$ cat src/rtl/mux_arb_pkg.sv
// Shared types and helpers for the N-channel merging multiplexer.
package mux_arb_pkg;

   // Arbitration policy selected by the MODO parameter.
   typedef enum logic {
      ARB_ROUND_ROBIN    = 1'b0,
      ARB_PRIORIDAD_FIJA = 1'b1
   } modo_arb_t;

   // Occupancy of the single output register.
   typedef enum logic {
      VACIO = 1'b0,
      LLENO = 1'b1
   } estado_t;

   // Index width for n channels, never less than one bit.
   function automatic int calc_ancho_idx(input int n);
      int w;
      w = $clog2(n);
      if (w < 1) begin
         return 1;
      end else begin
         return w;
      end
   endfunction

endpackage

$ cat src/rtl/module_arbitro_rr.sv
// Channel arbiter: round-robin search from the last winner or fixed
// lowest-index priority. The grant is purely combinational; only the
// round-robin pointer is stored.
module module_arbitro_rr
   import mux_arb_pkg::*;
#(
   parameter int N_CANALES = 4,
   parameter int MODO      = 0,
   localparam int IW       = calc_ancho_idx(N_CANALES)
) (
   input  logic                 clk_i,
   input  logic                 rst_i,
   input  logic [N_CANALES-1:0] solicitud_i,
   input  logic                 habilita_i,
   output logic [N_CANALES-1:0] concesion_o,
   output logic [IW-1:0]        indice_o
);

   logic [IW-1:0]        puntero_q;
   logic [IW-1:0]        puntero_d;
   logic [N_CANALES-1:0] concesion_s;
   logic [IW-1:0]        indice_s;
   logic [IW-1:0]        cand_s;
   logic                 hallado_s;

   // Pick the first requester in search order (pointer+1 upward, or index 0 upward).
   always_comb begin
      concesion_s = '0;
      indice_s    = '0;
      cand_s      = '0;
      hallado_s   = 1'b0;
      for (int i = 0; i < N_CANALES; i++) begin
         if (MODO == int'(ARB_PRIORIDAD_FIJA)) begin
            cand_s = IW'(i);
         end else begin
            cand_s = IW'((int'(puntero_q) + 1 + i) % N_CANALES);
         end
         if (!hallado_s && solicitud_i[cand_s]) begin
            hallado_s           = 1'b1;
            indice_s            = cand_s;
            concesion_s[cand_s] = 1'b1;
         end else begin
            hallado_s = hallado_s;
         end
      end
   end

   // Remember the winner of an accepted round-robin grant; otherwise hold.
   always_comb begin
      puntero_d = puntero_q;
      if ((MODO == int'(ARB_ROUND_ROBIN)) && habilita_i && (|solicitud_i)) begin
         puntero_d = indice_s;
      end else begin
         puntero_d = puntero_q;
      end
   end

   // Pointer register; reset to the last channel so channel 0 is searched first.
   always_ff @(posedge clk_i or posedge rst_i) begin
      if (rst_i) begin
         puntero_q <= IW'(N_CANALES - 1);
      end else begin
         puntero_q <= puntero_d;
      end
   end

   assign concesion_o = concesion_s;
   assign indice_o    = indice_s;

endmodule

$ cat src/rtl/module_mux_arb_n_1.sv
// N-to-1 stream merger: arbitrates among valid/ready producers and loads
// the winning word into a single registered output stage.
module module_mux_arb_n_1
   import mux_arb_pkg::*;
#(
   parameter int ANCHO     = 32,
   parameter int N_CANALES = 4,
   parameter int MODO      = 0,
   localparam int IW       = calc_ancho_idx(N_CANALES)
) (
   input  logic                       clk_i,
   input  logic                       rst_i,
   input  logic [N_CANALES*ANCHO-1:0] dato_i,
   input  logic [N_CANALES-1:0]       valido_i,
   output logic [N_CANALES-1:0]       listo_o,
   output logic [ANCHO-1:0]           dato_o,
   output logic                       valido_o,
   input  logic                       listo_i,
   output logic [IW-1:0]              canal_o
);

   estado_t              estado_q;
   estado_t              estado_d;
   logic [ANCHO-1:0]     dato_q;
   logic [ANCHO-1:0]     dato_d;
   logic [IW-1:0]        canal_q;
   logic [IW-1:0]        canal_d;
   logic                 carga_s;
   logic                 entrada_s;
   logic [N_CANALES-1:0] concesion_s;
   logic [IW-1:0]        indice_s;

   // Register may take a word when empty or when its word leaves this cycle.
   assign carga_s   = (estado_q == VACIO) || listo_i;
   assign entrada_s = carga_s && (|valido_i);
   assign listo_o   = (entrada_s && !rst_i) ? concesion_s : '0;

   module_arbitro_rr #(
      .N_CANALES (N_CANALES),
      .MODO      (MODO)
   ) u_arbitro (
      .clk_i       (clk_i),
      .rst_i       (rst_i),
      .solicitud_i (valido_i),
      .habilita_i  (carga_s),
      .concesion_o (concesion_s),
      .indice_o    (indice_s)
   );

   // Next state of the output stage: load on input transfer, drain on output transfer.
   always_comb begin
      estado_d = estado_q;
      dato_d   = dato_q;
      canal_d  = canal_q;
      if (entrada_s) begin
         estado_d = LLENO;
         dato_d   = dato_i[int'(indice_s)*ANCHO +: ANCHO];
         canal_d  = indice_s;
      end else begin
         case (estado_q)
            LLENO: begin
               if (listo_i) begin
                  estado_d = VACIO;
               end else begin
                  estado_d = LLENO;
               end
            end
            VACIO:   estado_d = VACIO;
            default: estado_d = VACIO;
         endcase
      end
   end

   // Output stage registers; reset discards any word in flight.
   always_ff @(posedge clk_i or posedge rst_i) begin
      if (rst_i) begin
         estado_q <= VACIO;
         dato_q   <= '0;
         canal_q  <= '0;
      end else begin
         estado_q <= estado_d;
         dato_q   <= dato_d;
         canal_q  <= canal_d;
      end
   end

   assign dato_o   = dato_q;
   assign canal_o  = canal_q;
   assign valido_o = (estado_q == LLENO);

endmodule

$ cat config.mk
export PLATFORM = asap7
export DESIGN_NAME = module_mux_arb_n_1
export DESIGN_NICKNAME = d
export VERILOG_FILES = /design/src/rtl/mux_arb_pkg.sv /design/src/rtl/module_arbitro_rr.sv /design/src/rtl/module_mux_arb_n_1.sv
export SDC_FILE = /design/constraint.sdc
export NUM_CORES = 1
export LEC_CHECK = 0
export ABC_AREA = 1
export BUFFER_PORTS_ARGS = -buffer_cell BUFx2_ASAP7_75t_R
export CORE_MARGIN = 1
export CORE_UTILIZATION = 52
export CORNER = WC
export DETAILED_ROUTE_END_ITERATION = 6
export PLACE_DENSITY = 0.94
export SLEW_MARGIN = 20
export SYNTH_ARGS = -nofsm -noshare
export SYNTH_HDL_FRONTEND = slang
export SYNTH_SLANG_ARGS = --single-unit
$ cat constraint.sdc
# times in ps, capacitances in fF
create_clock -name clk_i -period 1440 [get_ports clk_i]
set_clock_uncertainty 10 [all_clocks]
set_input_delay 288 -clock clk_i [delete_from_list [all_inputs] [get_ports clk_i]]
set_output_delay 288 -clock clk_i [all_outputs]
set_load 5 [all_outputs]
Yosys cells after proc, flatten, opt, wreduce, memory -nomap -nowiden
Cells that the tools add are included.

Add/sub/neg operators: 4. Reductions and logical operators: 15. Mux-type cells: 31. Bitwise gates (word level): 4. $lt $le $gt $ge: 8. Shift operators: 1.

Operator list (number): indexed part select 128 x 8 -> 32 bit (1); 2-to-1 mux 4 bit (5); 2-to-1 mux 1 bit (13); less-than comparator 2 x 3 -> 1 bit (second input constant) (4); OR 4 bit (3); logical AND 1 bit (9); binary-select mux 1 bit (select 2 bit) (4); demux 1 bit (select 2 bit) (4); >= comparator 2 x 1 -> 1 bit (second input constant) (4); 2-to-1 mux 2 bit (4); adder 2 x 1 -> 2 bit (second input constant) (2); adder 2 bit (second input constant) (2); logical NOT 1 bit (4); OR reduction 4 bit (1); case mux 1 bit (2 select lines) (1); logical OR 1 bit (1); inverter 1 bit (1).

Logic and storage cells: 67. Flip-flop bits (word level): 37. Bits of input ports: 135.

Longest topological paths before layout
Gate-level depths: netlist (run 1).

Depth in word-level cells: 14. Mapped depth: 14. Depth with buffers taken out: 11.

Cells and area by module
A second synthesis (run 1) with hierarchy kept.

Cells, all modules: 496. Area total of the unflattened synthesis: 61.382 um^2.

Modules (own cells, without submodules): module_mux_arb_n_1 (area an instance 51.336 um^2, times used 1, sequential area each 13.268 um^2, cells an instance 408); module_arbitro_rr (area an instance 10.046 um^2, times used 1, sequential area each 0.758 um^2, cells an instance 88).

Worst setup path after synthesis (run 1)
No wires, ideal clock.

Kind: in2out. From: input port valido_i[2]. To: output port listo_o[1]. Path buffers: 2. Slack: 501.8 ps. Stages: 10. Data arrival time: 640.2 ps. Cells stage by stage: INVx1 > NOR2x1 > OAI21x1 > NAND2x2 > NOR2x1 > NAND3x2 > BUFx3 > BUFx3 > AOI21x1 > OA21x2.

Longest elaborated chain between the ends: 13. Elaborated cells on any way between the ends: 28. Those cells by class: mux (16); bitwise (3); reduce/logical (9).

Ends and longest elaborated chain: start, declared (RTL line module_mux_arb_n_1.sv:14) `input logic [N_CANALES-1:0] valido_i,`; binary-select mux 1 bit (select 2 bit) (RTL line module_arbitro_rr.sv:38) `if (!hallado_s && solicitud_i[cand_s]) begin`; 2-to-1 mux 1 bit (implied by the code) (RTL line module_arbitro_rr.sv:38); 2-to-1 mux 1 bit (RTL line module_arbitro_rr.sv:38); logical NOT 1 bit (RTL line module_arbitro_rr.sv:38); logical AND 1 bit (RTL line module_arbitro_rr.sv:38); 2-to-1 mux 1 bit (RTL line module_arbitro_rr.sv:38); logical NOT 1 bit (RTL line module_arbitro_rr.sv:38); logical AND 1 bit (RTL line module_arbitro_rr.sv:38); 2-to-1 mux 1 bit (RTL line module_arbitro_rr.sv:38); logical NOT 1 bit (RTL line module_arbitro_rr.sv:38); logical AND 1 bit (RTL line module_arbitro_rr.sv:38); 2-to-1 mux 4 bit (RTL line module_arbitro_rr.sv:38); 2-to-1 mux 4 bit (*) (RTL line module_mux_arb_n_1.sv:36) `assign listo_o = (entrada_s && !rst_i) ? concesion_s : '0;`; end, declared (RTL line module_mux_arb_n_1.sv:15) `output logic [N_CANALES-1:0] listo_o,`.

Every way passes the cells marked *; elsewhere a longest branch is shown, timed or not. The select of a mux whose other input is x is not followed.

Worst setup path after layout (run 1)
From: register u_arbitro.puntero_q[0]. To: output port listo_o[2].

Longest elaborated chain between the ends: 14. Elaborated cells on any way between the ends: 49. Those cells by class: add/sub (4); order compare (8); mux (24); bitwise (3); reduce/logical (10).

Ends and longest elaborated chain: start, declared (RTL line module_arbitro_rr.sv:19) `logic [IW-1:0] puntero_q;`; start signal, assigned (RTL line module_arbitro_rr.sv:61) `puntero_q <= IW'(N_CANALES - 1);`; start signal, assigned (RTL line module_arbitro_rr.sv:63) `puntero_q <= puntero_d;`; adder 2 x 1 -> 2 bit (*) (RTL line module_arbitro_rr.sv:36) `cand_s = IW'((int'(puntero_q) + 1 + i) % N_CANALES);`; parallel branches: the longest is 11 deep, another holds less-than comparator 2 x 3 -> 1 bit; 2-to-1 mux 4 bit (*) (RTL line module_arbitro_rr.sv:38); 2-to-1 mux 4 bit (*) (RTL line module_mux_arb_n_1.sv:36).

Mark *: on every way between the ends. The select of a mux whose other input is x is not followed.

==> results of run 1 <==
==> final timing paths <==
| kind | start | to | slack, ps |
|---|---|---|---|
| max | u_arbitro.puntero_q[0]$_DFFE_PP1P_ | listo_o[2] | 451 |
| min | canal_o[1]$_DFFE_PP0P_ | canal_o[1]$_DFFE_PP0P_ | 76 |
| max reg2reg | u_arbitro.puntero_q[0]$_DFFE_PP1P_ | dato_o[24]$_DFFE_PP0P_ | 531 |
| min reg2reg | canal_o[1]$_DFFE_PP0P_ | canal_o[1]$_DFFE_PP0P_ | 76 |
| max in group asynchronous | rst_i | u_arbitro.puntero_q[0]$_DFFE_PP1P_ | 1007 |
| min in group asynchronous | rst_i | dato_o[17]$_DFFE_PP0P_ | 230 |
==> worst max-delay path, delay by kind of cell, from the launching register on <==
kind	cells	cell delay [ps]
and+or+nand+nor	6	225
buffers and inverters	3	164
AOI/OAI and AO/OA	2	49
DFF	1	170
==> kinds of logic (layout without fill, tap and decap cells) <==
kind of cell | count (synthesis) | count (layout)
AOI/OAI and AO/OA | 187 | 187
other | 1 | 37
and+or+nand+nor | 165 | 165
xor gates and xnor gates | 2 | 2
buffers and inverters | 153 | 305
DFF | 37 | 37
==> flip-flops by register name (all words and copies together), names as in the netlist <==
signal               flops
dato_o                  32
valido_o                 1
canal_o                  2
u_arbitro.puntero_q      2
==> synthesized netlist by cell type (all sizes together) <==
| cell | instances |
|---|---|
| AOI221 | 1 |
| NOR3 | 2 |
| TIEHI | 1 |
| OR3 | 1 |
| AOI21 | 135 |
| OR4 | 1 |
| NAND2 | 44 |
| BUF | 39 |
| OAI21 | 42 |
| NAND3 | 1 |
| AND2 | 9 |
| OA21 | 3 |
| NOR2 | 73 |
| DFFASRHQN | 37 |
| INV | 114 |
| OR2 | 1 |
| XOR2 | 1 |
| AO21 | 5 |
| XNOR2 | 1 |
| AND3 | 33 |
| OA211 | 1 |
==> layout make-up <==
class	count	area share [%]
timing repair buffer	183	18.37
sequential	37	18.78
inverter	114	6.754
tie	37	2.167
tap	78	3.045
clock buffer	8	1.425
multi-input combinational	354	49.46
==> through the flow <==
step | hold WS, ps | utilization, % | worst slack, ps | cells | cell area [µm²]
5_1_grt | 77.82 | 66.34 | 426.9 | 811 | 74.69
6_report | 75.79 | 66.34 | 451.1 | 811 | 74.69
4_1_cts | 76.88 | 65.98 | 455.4 | 809 | 74.29
3_3_place_gp | 74.15 | 65.04 | 486.4 | 801 | 73.22
3_5_place_dp | 77.12 | 65.04 | 465.5 | 801 | 73.22
2_1_floorplan | 70.13 | - | 501.8 | 581 | 61.56
==> routing by layer <==
metal	up-vias	track usage [%]	share of wire, %
M5	0	3.454	5.5
M4	99	3.345	10
M6	0	0	0
M3	368	21.71	50
M2	2724	22.19	34
M7	-	0	0
M1	2045	-	-
==> metrics, run 1 <==
vias per cell=6.456; Die X=roughly 13 µm; M4 Wirelength=145 µm; gr ovfl total=0; commonest non-fill, non-tap cell in the layout=BUFx2; DRC=0; Iteration-0 DRC Markers=slightly below 50; FMAX=around 1000 MHz; crit path cell chain=INVx2 -> AND2x2 -> OAI21x1 -> NAND2x2 -> NOR2x1 -> AND2x2 -> NAND2x1 -> INVx1 -> NAND2x1 -> AOI21x1 -> BUFx2; Reg clk slew, reported paths=roughly 33 ps; largest net degree at the start of global routing=68; status=completed; CP startpoint kind=register; post-synthesis register bit count=37; core region area=~110 µm²; top-level I/O count=between 150 and 200; area of the multi-input gates=36.95 µm²; Yosys top cell by area=AOI21x1; area grow syn2layout=24.53%; vias in the first global route=5254; critical path arrival=691 ps; largest family of logic cells by synthesized area=compound AO/OA/AOI/OAI gates; post-synthesis compound-gate area fraction=between 30 and 40%; register area share after synthesis=between 20% and 30%; setup bufs post-CTS=0; DP HPWL=1122 µm; TNS Setup=0 ps; Final ANT Viol Nets=0; later-pin clock latency in the skew report=79 ps; most frequent cells in the layout=BUFx2, AOI21x1, INVx1, NOR2x1, NAND2x1; Std-Cell Rows=39; clock root cell=BUFx4; CTS HTree Levels=2; period utilization=between 60 and 70%; YS warnings=1; Slew Limit Fails=0; starting density of the core=between 50% and 60%; WL final=1388 µm; die area=162.3 µm²; Hold/Removal Path Class=reg2reg; total number of vias=5236; Tot GR Track Use=10.40%; Post-Synthesis Cells=545; final-layout fill cell count=540; GP Congestion=0.5646; ant diodes=0; syn_area_per_cell=0.1101 µm²; TritonCTS clock tree=built; storage element area=14.03 µm²; post-CTS resize count=0; # setup viols final=0; PortBufs=roughly 170; WL M2=472 µm; slew margin rel.=around 25%; Area contributors post-synth=AOI21x1, DFFASRHQNx1, NOR2x1; die height=12.74 µm; drt pass-1 iters=3; post-synthesis simple-gate area fraction=around a quarter; critical path required time=around 1100 ps; maxcap violations=0; crit path max fanout=14; share of cells above drive strength 1=28.92%; Setup CP Type=reg2out; mapped cell area=59.98 µm²; M3 wire length=around 700 µm; Worst-Margin Slew=between 200 and 250 ps; area fraction of the dominant cell type after synthesis=around a quarter; CTS Hold Bufs=0; Final min period=around 990 ps; FF-to-FF path depth=12; post-synthesis xor/xnor area fraction=0.5348%; cts bufs inserted=5; first-pass GRT wire length=~2300 µm; CTS max path bufs=2; Fin. Hold Viols=0; wire length per cell=~1.7 µm; unrepaired setup endpoints after global routing=false; nature of the critical path endpoint=output port; number of distinct library cells after synthesis=28; adder-cell area share of the yosys netlist=0%; slowest cell on the critical path=DFFASRHQNx1; CTS Sinks=37; Final nets=867; Hold Path Cell Cnt=1; crit-path max cell delay=roughly 170 ps
Power of run 1 is left out: the tool's default activity adds up to more than one toggle a clock period on the data nets, which glitch-free logic cannot reach.
==> run 2: changes to the inputs <==
CORE_UTILIZATION = 47   (was 52)
PLACE_DENSITY = 0.91   (was 0.94)
clock period = 893 ps   (was 1440 ps; I/O delays follow)
==> run 2 against run 1 <==
  * Highest routed layer unchanged
  * Core utilization shrank 6.4 points
  * First-iteration DRC count grew 20%
  * Non-clock buffer count shrank 1
  * Wire length shrank 3.8%
  * Clock-buffer cell count shrank 1
  * Die area grew 8.9%
  * Critical path type unchanged
==> metrics, run 2 (synthesis results as in run 1) <==
PnR worst setup slack=between 80 and 90 ps; CTS HTree Levels=2; Worst-Margin Slew=approximately 230 ps; Reg clk slew, reported paths=approximately 34 ps; nature of the critical path endpoint=output port; M3 wire length=a little over 600 µm; Setup CP Type=reg2out; Hold/Removal Path Class=reg2reg; CP startpoint kind=register; dpl ws=158.5 ps; critical path required time=704 ps; largest net degree at the start of global routing=66; # setup viols final=0; Util after Layout=around three fifths; storage element area=around 14 µm²; commonest non-fill, non-tap cell in the layout=BUFx2; area of the multi-input gates=36.95 µm²; ant diodes=0; maxcap violations=0; CTS Sinks=37; CP Launch Point=u_arbitro.puntero_q[0]$_DFFE_PP1P_; critical path depth=11; WL final=1335 µm; DRC=0; gr ovfl total=0; final-layout fill cell count=695; CP top delay family=simple AND/OR/NAND/NOR gates; most frequent cells in the layout=BUFx2, AOI21x1, INVx1, NOR2x1, NAND2x1; vias per cell=a little over 6; vias in the first global route=roughly 4900; slowest cell on the critical path=DFFASRHQNx1; FF-to-FF path depth=11; share of cells above drive strength 1=just under 30%; cts bufs inserted=5; crit path cell chain=BUFx2 -> XOR2x2 -> OAI21x1 -> NAND2x2 -> NOR2x1 -> AND2x2 -> NAND2x1 -> INVx1 -> NAND2x1 -> AOI21x1 -> BUFx2; area grow syn2layout=24.23%; max reg flops=32; TritonCTS clock tree=built; reg2reg end=dato_o[2]$_DFFE_PP0P_; CTS max path bufs=2; Final ANT Viol Nets=0; Final min period=809.4 ps; later-pin clock latency in the skew report=slightly below 80 ps; Iteration-0 DRC Markers=~60; WL M2=~450 µm; drt pass-1 iters=3; top-level I/O count=approximately 170; post-CTS resize count=0; FMAX=approximately 1200 MHz; CTS Hold Bufs=0; crit path max fanout=12; starting density of the core=roughly half; GP Congestion=around 0.55; die area=about 180 µm²; critical path arrival=slightly above 600 ps; critical path endpoint=listo_o[3]; wire length per cell=1.640 µm; unrepaired setup endpoints after global routing=false; Final nets=between 800 and 900; Tot GR Track Use=9.470%; Die X=13.30 µm; TNS Setup=0 ps; Buf+Inv Stages, Crit Path=3; total number of vias=around 5000; slew margin rel.=between 20% and 30%; period utilization=90.63%; startpoint of the worst register-to-register path=u_arbitro.puntero_q[0]$_DFFE_PP1P_; status=completed; clock root cell=BUFx4; DP HPWL=between 1000 and 1500 µm; die height=13.30 µm; Std-Cell Rows=41; Fin. Hold Viols=0; DR top layer=M5; first-pass GRT wire length=between 2000 and 2500 µm; setup bufs post-CTS=0; crit-path max cell delay=112 ps; core region area=between 100 and 150 µm²; worst reg-to-reg setup slack=~190 ps; Slew Limit Fails=0; PortBufs=around 170; M4 Wirelength=162 µm
-- run 2: layout make-up --
type,count,area share [%]
timing repair buffer,182,18.33
tie,37,2.172
multi-input combinational,354,49.58
clock inverter,1,0.09783
clock buffer,7,1.017
tap,82,3.209
sequential,37,18.82
inverter,114,6.770
-- run 2: how the worst min path moves through the flow --
stage	startpoint	endpoint	slack, ps	cells past startpoint
3_3_place_gp	canal_o[1]$_DFFE_PP0P_	canal_o[1]$_DFFE_PP0P_	75	1
5_1_grt	canal_o[1]$_DFFE_PP0P_	canal_o[1]$_DFFE_PP0P_	77	1
2_1_floorplan	canal_o[1]$_DFFE_PP0P_	canal_o[1]$_DFFE_PP0P_	70	1
4_1_cts	canal_o[1]$_DFFE_PP0P_	canal_o[1]$_DFFE_PP0P_	75	1
3_5_place_dp	canal_o[1]$_DFFE_PP0P_	canal_o[1]$_DFFE_PP0P_	75	1
6_report	canal_o[1]$_DFFE_PP0P_	canal_o[1]$_DFFE_PP0P_	75	1
-- run 2: worst reg2reg max path: stages (launching register included) --
cell	delay, ps
DFFASRHQNx1	112
BUFx2	67
XOR2x2	70
OAI21x1	28
NAND2x2	38
NOR3x1	47
OAI21x1	111
BUFx6f	85
AOI21x1	33
NOR2x1	26
AOI21x1	21
AOI21x1	25
-- run 2: metal layers --
metal | track usage, % | vias up
M3 | 17.87 | 315
M2 | 20.57 | 2545
M1 | - | 2043
M6 | 0 | 0
M4 | 4.117 | 110
M5 | 4.290 | 0
M7 | 0 | -
-- run 2: metrics by stage --
stage,hold slack [ps],instance area [µm²],instances
global route,76.85,74.52,814
floorplan,70.13,61.56,581
detailed placement,75.46,73.69,806
finish,74.80,74.52,814
CTS,75.12,74.52,814
global placement,75.08,73.69,806
Power of run 2 is left out for the same reason.
==> run 3: changes to the inputs <==
PLACE_DENSITY = 0.76   (was 0.91)
==> run 3 against run 2 <==
  * Design area is 0.31% lower
  * Worst hold slack improved by 1.5 ps
  * Non-clock buffer count stayed put
  * Register-to-register slack worse by 24 ps
  * Die area unchanged
  * Global-route usage is 0.13 points higher
  * Via count grew 1.4%
  * Critical path depth unchanged
  * Critical path type unchanged
  * Critical endpoint is now listo_o[2]
==> metrics, run 3 (synthesis results as in run 1) <==
setup bufs post-CTS=0; CTS HTree Levels=2; CP startpoint kind=register; most frequent cells in the layout=BUFx2, AOI21x1, INVx1, NOR2x1, NAND2x1; starting density of the core=48.24%; clock root cell=BUFx4; FF-to-FF path depth=11; Hold Path Cell Cnt=1; Fin. Hold Viols=0; Iteration-0 DRC Markers=70; die height=between 10 and 15 µm; vias per cell=~6.3; slowest cell on the critical path=DFFASRHQNx1; TritonCTS clock tree=built; Hold/Removal Path Class=reg2reg; CTS max path bufs=2; M3 wire length=about 650 µm; die area=roughly 180 µm²; later-pin clock latency in the skew report=78 ps; critical path required time=around 700 ps; # setup viols final=0; WL final=~1400 µm; Hold EP=canal_o[1]$_DFFE_PP0P_; reg2reg end=dato_o[26]$_DFFE_PP0P_; Worst-Margin Slew=~240 ps; DP HPWL=between 1000 and 1500 µm; share of cells above drive strength 1=around 29%; crit path max fanout=10; TNS Setup=0 ps; min-delay src=canal_o[1]$_DFFE_PP0P_; maxcap violations=0; unrepaired setup endpoints after global routing=false; Die X=between 10 and 15 µm; vias in the first global route=around 5100; max reg flops=32; first-pass GRT wire length=about 2300 µm; cts bufs inserted=5; nature of the critical path endpoint=output port; gr ovfl total=0; worst reg-to-reg setup slack=around 160 ps; commonest non-fill, non-tap cell in the layout=BUFx2; FMAX=roughly 1200 MHz; M4 Wirelength=between 100 and 150 µm; ant diodes=0; post-CTS resize count=0; startpoint of the worst register-to-register path=u_arbitro.puntero_q[0]$_DFFE_PP1P_; Final nets=a little under 900; Slew Limit Fails=0; CTS Sinks=37; status=completed; period utilization=a little over nine tenths; Std-Cell Rows=41; largest net degree at the start of global routing=58; crit path cell chain=BUFx2 -> XOR2x2 -> OAI21x1 -> NAND2x2 -> NOR2x1 -> AND2x2 -> NAND2x1 -> INVx1 -> NAND2x1 -> AOI21x1 -> BUFx2; critical path arrival=~660 ps; Final ANT Viol Nets=0; PortBufs=173; WL M2=approximately 450 µm; top-level I/O count=174; CTS Hold Bufs=0; core region area=124.3 µm²; total number of vias=around 5100; Tot GR Track Use=about a tenth; Final min period=roughly 850 ps; area grow syn2layout=23.85%; Reg clk slew, reported paths=approximately 32 ps; wire length per cell=roughly 1.7 µm; GP Congestion=about 0.55; drt pass-1 iters=2; slew margin rel.=around 26%; Setup CP Type=reg2out; crit-path max cell delay=roughly 150 ps; DRC=0
-- run 3: changes by cell type in the layout (fill, tap and decap cells not counted), sizes merged --
cell	change
INV	-1
-- run 3: layer usage --
metal | up-vias | track usage, % | part of all wire [%]
M1 | 2042 | - | -
M2 | 2606 | 19.65 | 34
M3 | 336 | 19.55 | 48
M4 | 98 | 3.714 | 11
M5 | 0 | 4.221 | 7.4
M6 | 0 | 0 | 0
M7 | - | 0 | 0
-- run 3: cell type report --
cell class	instances	area, µm²
repair buffers	182	13.50
flip-flops and latches	37	14.03
clock buffers	7	0.7582
multi-input cells	354	36.95
tie cells	37	1.618
well taps	82	2.391
inverters	114	5.045
fillers	725	50.05
-- run 3: metrics by stage --
step / util (%) / instances / hold WS, ps / setup slack (ps) / cell area, µm²
3_5_place_dp: 59.13 / 806 / 79.45 / 135.8 / 73.53
5_1_grt: 59.74 / 813 / 82.97 / 15.86 / 74.29
3_3_place_gp: 59.13 / 806 / 80.07 / 150.8 / 73.53
2_1_floorplan: - / 581 / 70.13 / 173.6 / 61.56
4_1_cts: 59.74 / 813 / 79.37 / 44.04 / 74.29
6_report: 59.74 / 813 / 76.30 / 42.49 / 74.29
-- run 3: how the worst max path moves through the flow --
stage / from / end / depth (start not counted)
detailed placement: u_arbitro.puntero_q[0]$_DFFE_PP1P_ / listo_o[2] / 11
floorplan: valido_i[2] / listo_o[1] / 10
global route: u_arbitro.puntero_q[0]$_DFFE_PP1P_ / listo_o[2] / 11
finish: u_arbitro.puntero_q[0]$_DFFE_PP1P_ / listo_o[2] / 11
global placement: u_arbitro.puntero_q[0]$_DFFE_PP1P_ / listo_o[2] / 11
CTS: u_arbitro.puntero_q[0]$_DFFE_PP1P_ / listo_o[2] / 11
-- run 3: worst max-delay path, delay by kind of cell, from the launching register on --
family / cells / cell delay [ps]
flops: 1 / 151
buf+inv: 3 / 146
compound gates: 2 / 50
simple gates: 5 / 172
xor+xnor: 1 / 61
Power of run 3 is left out for the same reason.
